<file path="config.mk">
export PLATFORM = ihp-sg13g2
export DESIGN_NAME = seq_detector_param
export DESIGN_NICKNAME = d
export VERILOG_FILES = /design/src/rtl/seq_detector_param.sv
export SDC_FILE = /design/constraint.sdc
export NUM_CORES = 1
export LEC_CHECK = 0
export ABC_AREA = 0
export BUFFER_PORTS_ARGS = -buffer_cell sg13g2_buf_2
export CELL_PAD_IN_SITES_DETAIL_PLACEMENT = 0
export CELL_PAD_IN_SITES_GLOBAL_PLACEMENT = 1
export CORE_MARGIN = 20
export CORE_UTILIZATION = 46
export CTS_CLUSTER_DIAMETER = 40
export CTS_CLUSTER_SIZE = 8
export DETAILED_ROUTE_END_ITERATION = 12
export PLACE_DENSITY_LB_ADDON = 0.1
export SKIP_CTS_REPAIR_TIMING = 1
export SYNTH_ARGS = -nofsm -noshare
export SYNTH_HDL_FRONTEND = slang
export SYNTH_SLANG_ARGS = --single-unit
</file>
<file path="constraint.sdc">
create_clock -name clk -period 2.1 [get_ports clk]
set_input_delay 0.105 -clock clk [delete_from_list [all_inputs] [get_ports clk]]
set_output_delay 0.105 -clock clk [all_outputs]
set_load 0.05 [all_outputs]
</file>
<file path="src/rtl/seq_detector_param.sv">
// Parameterised serial pattern detector with runtime-loadable pattern and overlap mode.
// Produces a registered one-cycle match flag, a saturating match counter and a history fill level.
module seq_detector_param #(
  parameter int                 PAT_W       = 4,
  parameter int                 CNT_W       = 8,
  parameter logic [PAT_W-1:0]   RST_PATTERN = PAT_W'(4'b1011),
  parameter bit                 RST_OVERLAP = 1'b1,
  localparam int                FILL_W      = $clog2(PAT_W + 1)
) (
  input  logic              clk,
  input  logic              reset,
  input  logic              x,
  input  logic              in_valid,
  input  logic              cfg_load,
  input  logic [PAT_W-1:0]  cfg_pattern,
  input  logic              cfg_overlap,
  input  logic              clear_count,
  output logic              y,
  output logic [CNT_W-1:0]  match_count,
  output logic [FILL_W-1:0] fill
);

  localparam logic [FILL_W-1:0] FILL_FULL = FILL_W'(PAT_W);
  localparam logic [CNT_W-1:0]  CNT_MAX   = {CNT_W{1'b1}};

  logic [PAT_W-1:0]  hist;
  logic [PAT_W-1:0]  pattern;
  logic              overlap;

  logic [PAT_W-1:0]  hist_next;
  logic [FILL_W-1:0] fill_next;
  logic              accept;
  logic              match;

  // Candidate history/fill after an accepted bit; a match only counts once the window is entirely fresh.
  always_comb begin
    hist_next = {hist[PAT_W-2:0], x};
    fill_next = (fill == FILL_FULL) ? fill : fill + FILL_W'(1);
    accept    = in_valid && !cfg_load;
    match     = accept && (hist_next == pattern) && (fill_next == FILL_FULL);
  end

  always_ff @(posedge clk or posedge reset) begin
    if (reset) begin
      hist        <= '0;
      fill        <= '0;
      pattern     <= RST_PATTERN;
      overlap     <= RST_OVERLAP;
      y           <= 1'b0;
      match_count <= '0;
    end else if (cfg_load) begin
      pattern     <= cfg_pattern;
      overlap     <= cfg_overlap;
      hist        <= '0;
      fill        <= '0;
      y           <= 1'b0;
      match_count <= '0;
    end else begin
      y <= match;
      if (accept) begin
        hist <= hist_next;
        // Non-overlapping mode forces the next match to be built from entirely new bits.
        if (match && !overlap)
          fill <= '0;
        else
          fill <= fill_next;
      end
      if (clear_count)
        match_count <= '0;
      else if (match && match_count != CNT_MAX)
        match_count <= match_count + CNT_W'(1);
    end
  end

endmodule

</file>
==> flow_summary.rst, run 1 <==
.. list-table::
   :header-rows: 1

   * - Metric
     - Value
   * - Status
     - completed
   * - Core box area
     - 3538 um2
   * - Pins over their fanout limit
     - 0
   * - Worst IR Drop VDD
     - 1518 uV
   * - NumNets Final
     - 146
   * - Remaining max-slew budget at the tightest pin
     - 88.95%
   * - Buffer levels on the longest clock path
     - 2
   * - Wire length of the first global-routing pass
     - 4.708 mm
   * - Largest driver fanout on the critical path
     - 8
   * - Clock latency on the worst-skew pair
     - 200 ps
   * - Share of the synthesized area in the top cell type
     - 53.78%
   * - Iter 0 DRT Violations
     - 30
   * - Sequential element share of the synthesized area
     - 53.78%
   * - Cell area after synthesis
     - 1822 um2
   * - Placed insts
     - 128
   * - Placed wire-length estimate after detailed placement
     - 2.317 mm
   * - Chip width
     - 102.9 um
   * - Sum of negative setup slack
     - 0 ps
   * - Post-synth net total
     - 114
   * - Final period demand of the worst path
     - 1244 ps
   * - Chip Height
     - 102.9 um
   * - Arrival time reported for the critical path endpoint
     - 1330 ps
   * - P&R area growth vs syn
     - 14.24%
   * - Buffers plus inverters on the worst setup path
     - 1
   * - All-Layer GR Usage
     - 4.300%
   * - Number of distinct library cells after synthesis
     - 22
   * - Pin count of the biggest net entering global routing
     - 9
   * - Register bit count reported by yosys
     - 20
   * - Count of max-cap constraint violations
     - 0
   * - Largest stage delay, worst path
     - 240 ps
   * - Power density over the cells
     - 336.9 nW/um2
   * - CP cell instances
     - or2_1 -> mux2_1 -> nor4_2 -> buf_1 -> nand3_1 -> mux2_1
   * - Initial antenna violation count
     - 0
   * - Slew Limit Fails
     - 0
   * - H-tree levels
     - 2
   * - Final Hold Vio Count
     - 0
   * - Crit end category
     - flop
   * - Total grt overflow
     - 0
   * - Routed Antenna Nets
     - 0
   * - Dominant cell by count in the synthesized netlist
     - sg13g2_dfrbpq_1
   * - CTS tree
     - built
   * - Total wire length
     - 2.955 mm
   * - Leakage power of the design
     - 0.09975 uW
   * - Count of port buffers added during placement
     - 22
   * - Final Setup Violations
     - 0
   * - Mean number of vias per cell
     - 5.639
   * - Slew of the pin with the lowest slew margin
     - 277.2 ps
   * - Worst clock skew
     - 3.386 ps
   * - Commonest cells post-synth
     - sg13g2_dfrbpq_1, sg13g2_a21oi_1, sg13g2_nor2_1
   * - Cts bufs inserted
     - 5
   * - Inserted Diodes
     - 0
   * - Most frequently used flop master after synthesis
     - sg13g2_dfrbpq_1
   * - Type of the worst min-delay path
     - in -> reg
   * - Layout filler cell count
     - 192
   * - Site Rows
     - 15
   * - Startpoint kind of the worst setup timing path
     - flop
   * - Fin crit share
     - 59.25%
   * - Number of global-route vias before repair
     - 759
   * - Total power
     - 701.2 uW
   * - Top cell by count, worst path
     - sg13g2_mux2_1
   * - Final std cells w/o fill
     - 133
   * - Routed wire per std cell
     - 22.22 um
   * - Synth warnings
     - 1
   * - Gate count after technology mapping
     - 103
   * - Worst path required time
     - 2190 ps
   * - Clock tree sinks
     - 20
   * - TAP cells
     - 0
   * - Cell type with the highest aggregate area in the netlist
     - sg13g2_dfrbpq_1
   * - Fraction of final layout cells sized beyond drive strength 1
     - 21.05%
   * - Clock transition at the registers of the reported paths
     - 60 ps
   * - Worst hold margin
     - 37.50 ps
   * - Average cell area after synthesis
     - 17.69 um2
   * - Detailed-route via count
     - 750
   * - Die area
     - 10590 um2
   * - Achievable frequency
     - 803.7 MHz
   * - Top-level port count
     - 23
   * - Critical path class
     - reg -> reg
   * - Cell types with the largest area share after synthesis
     - sg13g2_dfrbpq_1, sg13g2_a21oi_1, sg13g2_mux2_1
   * - Setup repair after global routing missed its margin
     - false
   * - Post-route DRC
     - 0
   * - Final RePlAce weighted congestion
     - 0.4905
   * - Crit path max-delay cell type
     - sg13g2_dfrbpq_1
   * - Number of search-and-repair iterations in the first detailed-routing pass
     - 4
   * - Initial cell density of the core
     - 51.49%
   * - Cell class contributing the biggest share of worst-path delay
     - simple AND/OR/NAND/NOR gates
   * - Cell chosen for the clock root
     - sg13g2_buf_2
-- worst paths after layout --
path                                 from              to  slack, ps  depth (start not counted)
min reg2reg                    pattern[0]      pattern[0]        310                          2
max in group asynchronous           reset      pattern[1]       1470                          4
min in group asynchronous           reset  match_count[0]        180                          2
max reg2reg                       fill[0]  match_count[3]        860                          6
max                               fill[0]  match_count[3]        860                          6
min                        cfg_pattern[0]      pattern[0]         40                          2
-- worst register-to-register path, stage delays in order (launching register included) --
cell and delay, ps:
sg13g2_dfrbpq_1 240, sg13g2_or2_1 130, sg13g2_mux2_1 130, sg13g2_nor4_2 150, sg13g2_buf_1 190, sg13g2_nand3_1 130
sg13g2_mux2_1 150
-- cell usage in the layout, fill, tap and decap left out --
master	instances
sg13g2_a21o_1	3
sg13g2_nand3_1	8
sg13g2_and3_1	2
sg13g2_dfrbpq_1	20
sg13g2_nor2_1	10
sg13g2_nand3b_1	2
sg13g2_mux2_1	5
sg13g2_nor3_1	1
sg13g2_buf_2	27
sg13g2_nor4_2	1
sg13g2_a21oi_1	12
sg13g2_xnor2_1	2
sg13g2_nand2_1	6
sg13g2_buf_1	7
sg13g2_or2_1	2
sg13g2_inv_1	5
sg13g2_nand2b_1	6
sg13g2_nand4_1	1
sg13g2_and2_1	5
sg13g2_and4_1	3
sg13g2_xor2_1	4
sg13g2_nor4_1	1
-- kinds of logic after synthesis --
logic type | share of synthesized area (%)
AO/OA/AOI/OAI | 8.068
multiplexers | 4.980
flip-flops | 53.78
XOR/XNOR | 4.781
buffers and inverters | 3.486
AND/OR/NAND/NOR | 24.90
-- layer usage --
| metal | wire, um | track usage (%) | up-vias |
|---|---|---|---|
| Metal4 | 30 | 0 | 0 |
| Metal5 | 0 | 0 | - |
| Metal3 | 1381 | 6.912 | 9 |
| Metal2 | 1543 | 10.77 | 312 |
| Metal1 | - | - | 429 |
-- sequential cells by signal, summed over array words and instances, names as in the netlist --
register and flops:
match_count 8, overlap 1, y 1, pattern 4, fill 3, hist 3
-- cell type report --
class                      count  area [um2]  area share [%]
clock buffer                   5       45.36           2.180
timing repair buffer          29       250.4           12.03
multi-input combinational     74       778.4           37.40
sequential                    20       979.8           47.08
inverter                       5       27.22           1.308
-- power breakdown --
part	switching [uW]	internal (uW)	total, uW
clock	76.2	47.3	124
combinational	25.4	21.3	46.6
sequential	7.12	524	531
total	109	592	701
-- per-stage QoR --
stage	utilization (%)	area, um2	setup WS, ps
6_report	58.82	2081	855.8
2_1_floorplan	-	1822	806.6
5_1_grt	58.82	2081	751.3
3_3_place_gp	57.54	2036	901.0
4_1_cts	58.82	2081	848.4
3_5_place_dp	57.54	2036	877.4
No activity file was read; power rests on OpenSTA's default activity.
==> inputs of run 2 (changes only) <==
--- a/config.mk
+++ b/config.mk
@@ -10,7 +10,7 @@
 export CELL_PAD_IN_SITES_DETAIL_PLACEMENT = 0
 export CELL_PAD_IN_SITES_GLOBAL_PLACEMENT = 1
 export CORE_MARGIN = 20
-export CORE_UTILIZATION = 46
+export CORE_UTILIZATION = 43
 export CTS_CLUSTER_DIAMETER = 40
 export CTS_CLUSTER_SIZE = 8
 export DETAILED_ROUTE_END_ITERATION = 12
==> constraint.sdc (replaced) <==
create_clock -name clk -period 1.3 [get_ports clk]
set_input_delay 0.065 -clock clk [delete_from_list [all_inputs] [get_ports clk]]
set_output_delay 0.065 -clock clk [all_outputs]
set_load 0.05 [all_outputs]
==> run 2 against run 1 <==
Effect of this change:
- setup slack got worse by 730 ps
- flip-flop and latch count unchanged
- total power is 63% higher
- fmax is 5.8% higher
- utilization down 3.9 points
- sequential power grew 61%
- final cell count increased by 4.5%
- cell area rose by 3.4%
==> flow_summary.rst, run 2 (synthesis results as in run 1) <==
.. list-table::
   :header-rows: 1

   * - Metric
     - Value
   * - Layout filler cell count
     - 236 (+23%)
   * - Worst clock skew
     - 12.74 ps (+9.356 ps)
   * - Iter 0 DRT Violations
     - 20 (-33%)
   * - Cts bufs inserted
     - 5 (unchanged)
   * - Crit end category
     - flop
   * - Site Rows
     - 16 (+1)
   * - H-tree levels
     - 2 (unchanged)
   * - Final Hold Vio Count
     - 0 (unchanged)
   * - Slew of the pin with the lowest slew margin
     - 270.7 ps (-6.468 ps)
   * - Post-route DRC
     - 0 (unchanged)
   * - NumNets Final
     - 152 (+4.1%)
   * - Pint
     - 962.3 uW (+62%)
   * - Status
     - completed
   * - Critical path class
     - reg -> reg
   * - Largest stage delay, worst path
     - 250 ps (about the same)
   * - Die area
     - 11040 um2 (+4.2%)
   * - Power density over the cells
     - 531.0 nW/um2 (+58%)
   * - Fraction of final layout cells sized beyond drive strength 1
     - 20.14% (-0.91 points)
   * - Buffers plus inverters on the worst setup path
     - 1 (unchanged)
   * - Registers with the highest flip-flop counts
     - match_count (8), pattern (4)
   * - Clock tree sinks
     - 20 (unchanged)
   * - Start point of the worst hold path
     - x
   * - P&R area growth vs syn
     - 18.13%
   * - Initial cell density of the core
     - 46.48% (-5.0 points)
   * - Cell class contributing the biggest share of worst-path delay
     - simple AND/OR/NAND/NOR gates
   * - Top-level port count
     - 23 (unchanged)
   * - Number of global-route vias before repair
     - 796 (+4.9%)
   * - Placed wire-length estimate after detailed placement
     - 2.367 mm (+2.2%)
   * - Most frequent cells in the layout
     - sg13g2_buf_2, sg13g2_dfrbpq_1, sg13g2_a21oi_1
   * - TAP cells
     - 0 (unchanged)
   * - Reg2Reg Capture Point
     - match_count[1]
   * - Largest driver fanout on the critical path
     - 4 (-4)
   * - Most common library cell in the layout ignoring fill and taps
     - sg13g2_buf_2
   * - Crit path max-delay cell type
     - sg13g2_nor4_2
   * - Switching part of the total
     - 15.77% (+0.27 points)
   * - Setup repair after global routing missed its margin
     - false
   * - Routed wire per std cell
     - 21.94 um (-1.2%)
   * - Total wire length
     - 3.050 mm (+3.2%)
   * - Final RePlAce weighted congestion
     - 0.4944 (+0.80%)
   * - Detailed-route via count
     - 764 (+1.9%)
   * - Part of the total power dissipated in sequential elements
     - 74.8% (-0.9 points)
   * - Setup WS pre-CTS
     - 132.7 ps (-744.7 ps)
   * - Final Setup Violations
     - 0 (unchanged)
   * - Fin crit share
     - 90.50% (+31 points)
   * - Startpoint kind of the worst setup timing path
     - flop
   * - Clock transition at the registers of the reported paths
     - 70 ps (about the same)
   * - Instance area after placement
     - 2058 um2 (+1.1%)
   * - Instance count along the most critical hold path
     - 3 (+1)
   * - Cell chosen for the clock root
     - sg13g2_buf_2
   * - Clock latency on the worst-skew pair
     - 200 ps (about the same)
   * - Worst IR Drop VDD
     - 4172 uV (+170%)
   * - Buffer levels on the longest clock path
     - 2 (unchanged)
   * - Largest register FFs
     - 8 (unchanged)
   * - Worst path required time
     - 1380 ps (-810 ps)
   * - Sum of negative setup slack
     - 0 ps (unchanged)
   * - Chip width
     - 105.1 um (+2.1%)
   * - Reg2Reg Setup Slack
     - 120 ps (-730 ps)
   * - Total stage count of the critical path
     - 6 (unchanged)
   * - Sw power
     - 180.2 uW (+66%)
   * - Depth of the most critical reg-to-reg path
     - 6 (unchanged)
   * - Core box area
     - 3919 um2 (+11%)
   * - CTS tree
     - built
   * - Pins over their fanout limit
     - 0 (unchanged)
   * - Capture endpoint of the worst hold path
     - hist[0]
   * - Cell area after layout
     - 2152 um2 (+3.4%)
   * - Count of port buffers added during placement
     - 22 (unchanged)
   * - Achievable frequency
     - 850.0 MHz (+5.8%)
   * - Count of max-cap constraint violations
     - 0 (unchanged)
   * - Comb pwr share
     - 7.5% (+0.8 points)
   * - Chip Height
     - 105.1 um (+2.1%)
   * - Leakage power of the design
     - 0.1171 uW (+17%)
   * - Routed Antenna Nets
     - 0 (unchanged)
   * - CP cell instances
     - xor2_1 -> nand3_1 -> nor4_2 -> buf_1 -> nand3_1 -> a21oi_1
   * - Final period demand of the worst path
     - 1177 ps (-67.67 ps)
   * - Type of the worst min-delay path
     - in -> reg
   * - Slew Limit Fails
     - 0 (unchanged)
   * - Mean number of vias per cell
     - 5.496 (-2.5%)
   * - Wire length of the first global-routing pass
     - 4.874 mm (+3.5%)
   * - Inserted Diodes
     - 0 (unchanged)
   * - All-Layer GR Usage
     - 4.233% (-0.067 points)
   * - Top cell by count, worst path
     - sg13g2_nand3_1
   * - Power share of the clock group
     - 17.8% (+0.2 points)
   * - Total grt overflow
     - 0 (unchanged)
   * - Post-layout worst setup margin
     - 123.5 ps (-732.3 ps)
   * - Post-layout util
     - 54.91% (-3.9 points)
   * - Initial antenna violation count
     - 0 (unchanged)
   * - Pin count of the biggest net entering global routing
     - 9 (unchanged)
   * - Remaining max-slew budget at the tightest pin
     - 89.20% (+0.26 points)
   * - Largest reg by FF count
     - match_count
   * - Arrival time reported for the critical path endpoint
     - 1250 ps (-80 ps)
   * - Reg-to-reg critical path startpoint
     - hist[0]
   * - Number of search-and-repair iterations in the first detailed-routing pass
     - 4 (unchanged)
==> run 2: cell count changes in the layout (fill, tap and decap cells not counted) <==
cell	delta
sg13g2_buf_1	+3
sg13g2_dlygate4sd3_1	+3
==> run 2: final cells by class <==
cell class              instances  area (um2)  share of cell area [%]
flip-flops and latches         20       979.8                   45.53
multi-input cells              74       778.4                   36.17
repair buffers                 35       321.1                   14.92
clock buffers                   5       45.36                   2.108
inverters                       5       27.22                   1.265
==> run 2: worst max-delay path by stage <==
| stage | startpoint | end | slack (ps) |
|---|---|---|---|
| 2_1_floorplan | fill[0] | match_count[3] | 7 |
| 4_1_cts | hist[0] | match_count[1] | 110 |
| 3_3_place_gp | hist[0] | match_count[1] | 150 |
| 5_1_grt | hist[0] | match_count[1] | 4 |
| 3_5_place_dp | hist[0] | match_count[1] | 130 |
| 6_report | hist[0] | match_count[1] | 120 |
==> run 2: power by group through the flow <==
stage,sequential (uW),combinational (uW),clock [uW]
floorplan,875,45.4,0
global route,854,94.3,233
finish,854,85.3,203
detailed placement,868,81.1,0
global placement,868,79.8,0
CTS,854,81.4,211
==> run 2: per-layer routing <==
metal / vias up / routed length, um / global-route usage, %
Metal1: 437 / - / -
Metal2: 319 / 1639 / 10.45
Metal3: 8 / 1379 / 6.936
Metal4: 0 / 31 / 0
Metal5: - / 0 / 0
==> run 2: worst min-delay path, cell delays in order <==
cell and delay, ps:
sg13g2_buf_2 60, sg13g2_nand2_1 30, sg13g2_a21oi_1 50
==> run 2: per-stage QoR <==
step | hold slack (ps) | power, uW | cells
2_1_floorplan | 141.5 | 920.7 | 103
3_3_place_gp | 201.2 | 947.7 | 131
3_5_place_dp | 205.4 | 949.5 | 131
4_1_cts | -8.208 | 1146 | 136
5_1_grt | 34.13 | 1182 | 139
6_report | 50.77 | 1143 | 139
==> inputs of run 3 (changes only) <==
--- a/config.mk
+++ b/config.mk
@@ -14,6 +14,7 @@
 export CTS_CLUSTER_DIAMETER = 40
 export CTS_CLUSTER_SIZE = 8
 export DETAILED_ROUTE_END_ITERATION = 12
+export MAX_ROUTING_LAYER = Metal4
 export PLACE_DENSITY_LB_ADDON = 0.1
 export SKIP_CTS_REPAIR_TIMING = 1
 export SYNTH_ARGS = -nofsm -noshare
==> run 3 against run 2 <==
Effect of this change:
- combinational power hardly changed
- cell area unchanged
- die area is the same
- via count up 0.65%
- global-route usage is 1.7 points higher
- setup slack got worse by 3.3 ps
- flip-flop and latch count is the same
- clock skew rose by 0.88 ps
- non-clock buffer count stayed put
- register-to-register slack is essentially flat
- wire length rose by 0.46%
- clock-buffer cell count unchanged
==> flow_summary.rst, run 3 (synthesis results as in run 1) <==
.. list-table::
   :header-rows: 1

   * - Metric
     - Value
   * - Largest reg by FF count
     - match_count
   * - Final RePlAce weighted congestion
     - 0.6092 (+23%)
   * - Post-route DRC
     - 0 (unchanged)
   * - Switching part of the total
     - 15.91% (+0.14 points)
   * - Crit path launch
     - hist[0]
   * - Final Hold Vio Count
     - 0 (unchanged)
   * - Initial antenna violation count
     - 0 (unchanged)
   * - Iter 0 DRT Violations
     - 28 (+40%)
   * - Inserted Diodes
     - 0 (unchanged)
   * - Achievable frequency
     - 847.6 MHz (-0.28%)
   * - Capture endpoint of the worst hold path
     - hist[0]
   * - Remaining max-slew budget at the tightest pin
     - 89.29% (about the same)
   * - Final std cells w/o fill
     - 139 (unchanged)
   * - Registers with the highest flip-flop counts
     - match_count (8), pattern (4)
   * - Count of port buffers added during placement
     - 22 (unchanged)
   * - Largest driver fanout on the critical path
     - 4 (unchanged)
   * - Final period demand of the worst path
     - 1180 ps (+3.307 ps)
   * - Count of max-cap constraint violations
     - 0 (unchanged)
   * - NumNets Final
     - 152 (unchanged)
   * - CTS tree
     - built
   * - Pin count of the biggest net entering global routing
     - 9 (unchanged)
   * - Part of the total power dissipated in sequential elements
     - 74.7% (about the same)
   * - Most frequent cells in the layout
     - sg13g2_buf_2, sg13g2_dfrbpq_1, sg13g2_a21oi_1
   * - Detailed-route via count
     - 769 (+0.65%)
   * - Total grt overflow
     - 0 (unchanged)
   * - Most common library cell in the layout ignoring fill and taps
     - sg13g2_buf_2
   * - Chip width
     - 105.1 um (unchanged)
   * - Clock transition at the registers of the reported paths
     - 70 ps (about the same)
   * - Fin crit share
     - 90.76% (+0.25 points)
   * - Buffer levels on the longest clock path
     - 2 (unchanged)
   * - Arrival time reported for the critical path endpoint
     - 1260 ps (about the same)
   * - TAP cells
     - 0 (unchanged)
   * - P&R area growth vs syn
     - 18.13% (unchanged)
   * - Reg2Reg Capture Point
     - match_count[1]
   * - All-Layer GR Usage
     - 5.913% (+1.7 points)
   * - Die area
     - 11040 um2 (unchanged)
   * - Total wire length
     - 3.064 mm (+0.46%)
   * - Pins over their fanout limit
     - 0 (unchanged)
   * - Setup repair after global routing missed its margin
     - false
   * - Number of global-route vias before repair
     - 807 (+1.4%)
   * - Reg2Reg Setup Slack
     - 120 ps (about the same)
   * - Largest register FFs
     - 8 (unchanged)
   * - Power density over the cells
     - 531.8 nW/um2 (+0.15%)
   * - Placed wire-length estimate after detailed placement
     - 2.367 mm (unchanged)
   * - Sw power
     - 182.1 uW (+1.0%)
   * - Start point of the worst hold path
     - x
   * - Crit end category
     - flop
   * - Clock tree sinks
     - 20 (unchanged)
   * - Depth of the most critical reg-to-reg path
     - 6 (unchanged)
   * - Site Rows
     - 16 (unchanged)
   * - Chip Height
     - 105.1 um (unchanged)
   * - Status
     - completed
   * - Core box area
     - 3919 um2 (unchanged)
   * - Comb pwr share
     - 7.4% (about the same)
   * - Slew Limit Fails
     - 0 (unchanged)
   * - Cts bufs inserted
     - 5 (unchanged)
   * - Worst clock skew
     - 13.62 ps (+0.8769 ps)
   * - Startpoint kind of the worst setup timing path
     - flop
   * - Cell chosen for the clock root
     - sg13g2_buf_2
   * - Top-level port count
     - 23 (unchanged)
   * - Sum of negative setup slack
     - 0 ps (unchanged)
   * - Worst IR Drop VDD
     - 4170 uV (about the same)
   * - Reg-to-reg critical path startpoint
     - hist[0]
   * - Routed Antenna Nets
     - 0 (unchanged)
   * - Placed insts
     - 131 (unchanged)
   * - Mean number of vias per cell
     - 5.532 (+0.65%)
   * - Critical path class
     - reg -> reg
   * - Fraction of final layout cells sized beyond drive strength 1
     - 20.14% (unchanged)
   * - H-tree levels
     - 2 (unchanged)
   * - Pint
     - 962.2 uW (about the same)
   * - Instance count along the most critical hold path
     - 3 (unchanged)
   * - Leakage power of the design
     - 0.1171 uW (unchanged)
   * - Type of the worst min-delay path
     - in -> reg
   * - Initial cell density of the core
     - 46.48% (unchanged)
   * - Slew of the pin with the lowest slew margin
     - 268.5 ps (-2.237 ps)
   * - Routed wire per std cell
     - 22.04 um (+0.46%)
   * - Power share of the clock group
     - 17.9% (about the same)
   * - Number of search-and-repair iterations in the first detailed-routing pass
     - 4 (unchanged)
   * - Worst path required time
     - 1380 ps (about the same)
   * - Clock latency on the worst-skew pair
     - 200 ps (about the same)
   * - Final Setup Violations
     - 0 (unchanged)
   * - Wire length of the first global-routing pass
     - 4.874 mm (unchanged)
[run 3: cell counts in the layout (fill, tap and decap cells not counted)]
No cell type changed its count.
[run 3: power groups by stage]
stage | registers, uW | logic, uW | clock network (uW)
after floorplan | 875 | 45.4 | 0
after global routing | 854 | 94.3 | 233
after detailed placement | 868 | 81.1 | 0
final | 854 | 85.0 | 205
after global placement | 868 | 79.8 | 0
after CTS | 854 | 81.4 | 211
[run 3: worst max-delay path by stage]
stage,end,slack (ps),depth (start not counted)
floorplan,match_count[3],7,5
global placement,match_count[1],150,6
detailed placement,match_count[1],130,6
CTS,match_count[1],110,6
global route,match_count[1],4,6
finish,match_count[1],120,6
[run 3: area by class of cell]
cell class / instances / area [um2]
Timing Repair Buffer: 35 / 321.1
Multi-Input combinational cell: 74 / 778.4
Clock buffer: 5 / 45.36
Sequential cell: 20 / 979.8
Fill cell: 236 / 1767
Inverter: 5 / 27.22
[run 3: stage by stage]
| stage | area, um2 | util (%) | hold WS (ps) | power, uW | setup slack [ps] |
|---|---|---|---|---|---|
| final | 2152 | 54.91 | 49.66 | 1144 | 120.2 |
| after global routing | 2152 | 54.91 | 34.13 | 1182 | 4.461 |
| after CTS | 2103 | 53.66 | -8.208 | 1146 | 109.6 |
| after detailed placement | 2058 | 52.50 | 205.4 | 949.5 | 132.7 |
| after global placement | 2058 | 52.50 | 201.2 | 947.7 | 152.6 |
| after floorplan | 1822 | - | 141.5 | 920.7 | 6.612 |
[run 3: worst max-delay path, cell delays in order, from the launching register on]
cell	delay, ps
sg13g2_dfrbpq_1	220
sg13g2_xor2_1	110
sg13g2_nand3_1	130
sg13g2_nor4_2	250
sg13g2_buf_1	170
sg13g2_nand3_1	100
sg13g2_a21oi_1	80
[run 3: per-layer routing]
layer | global-route usage [%] | vias up | share of wire [%] | wire length [um]
Metal1 | - | 437 | - | -
Metal2 | 10.45 | 328 | 54 | 1650
Metal3 | 6.936 | 4 | 45 | 1390
Metal4 | 0 | 0 | 0.78 | 24
Metal5 | - | - | 0 | 0
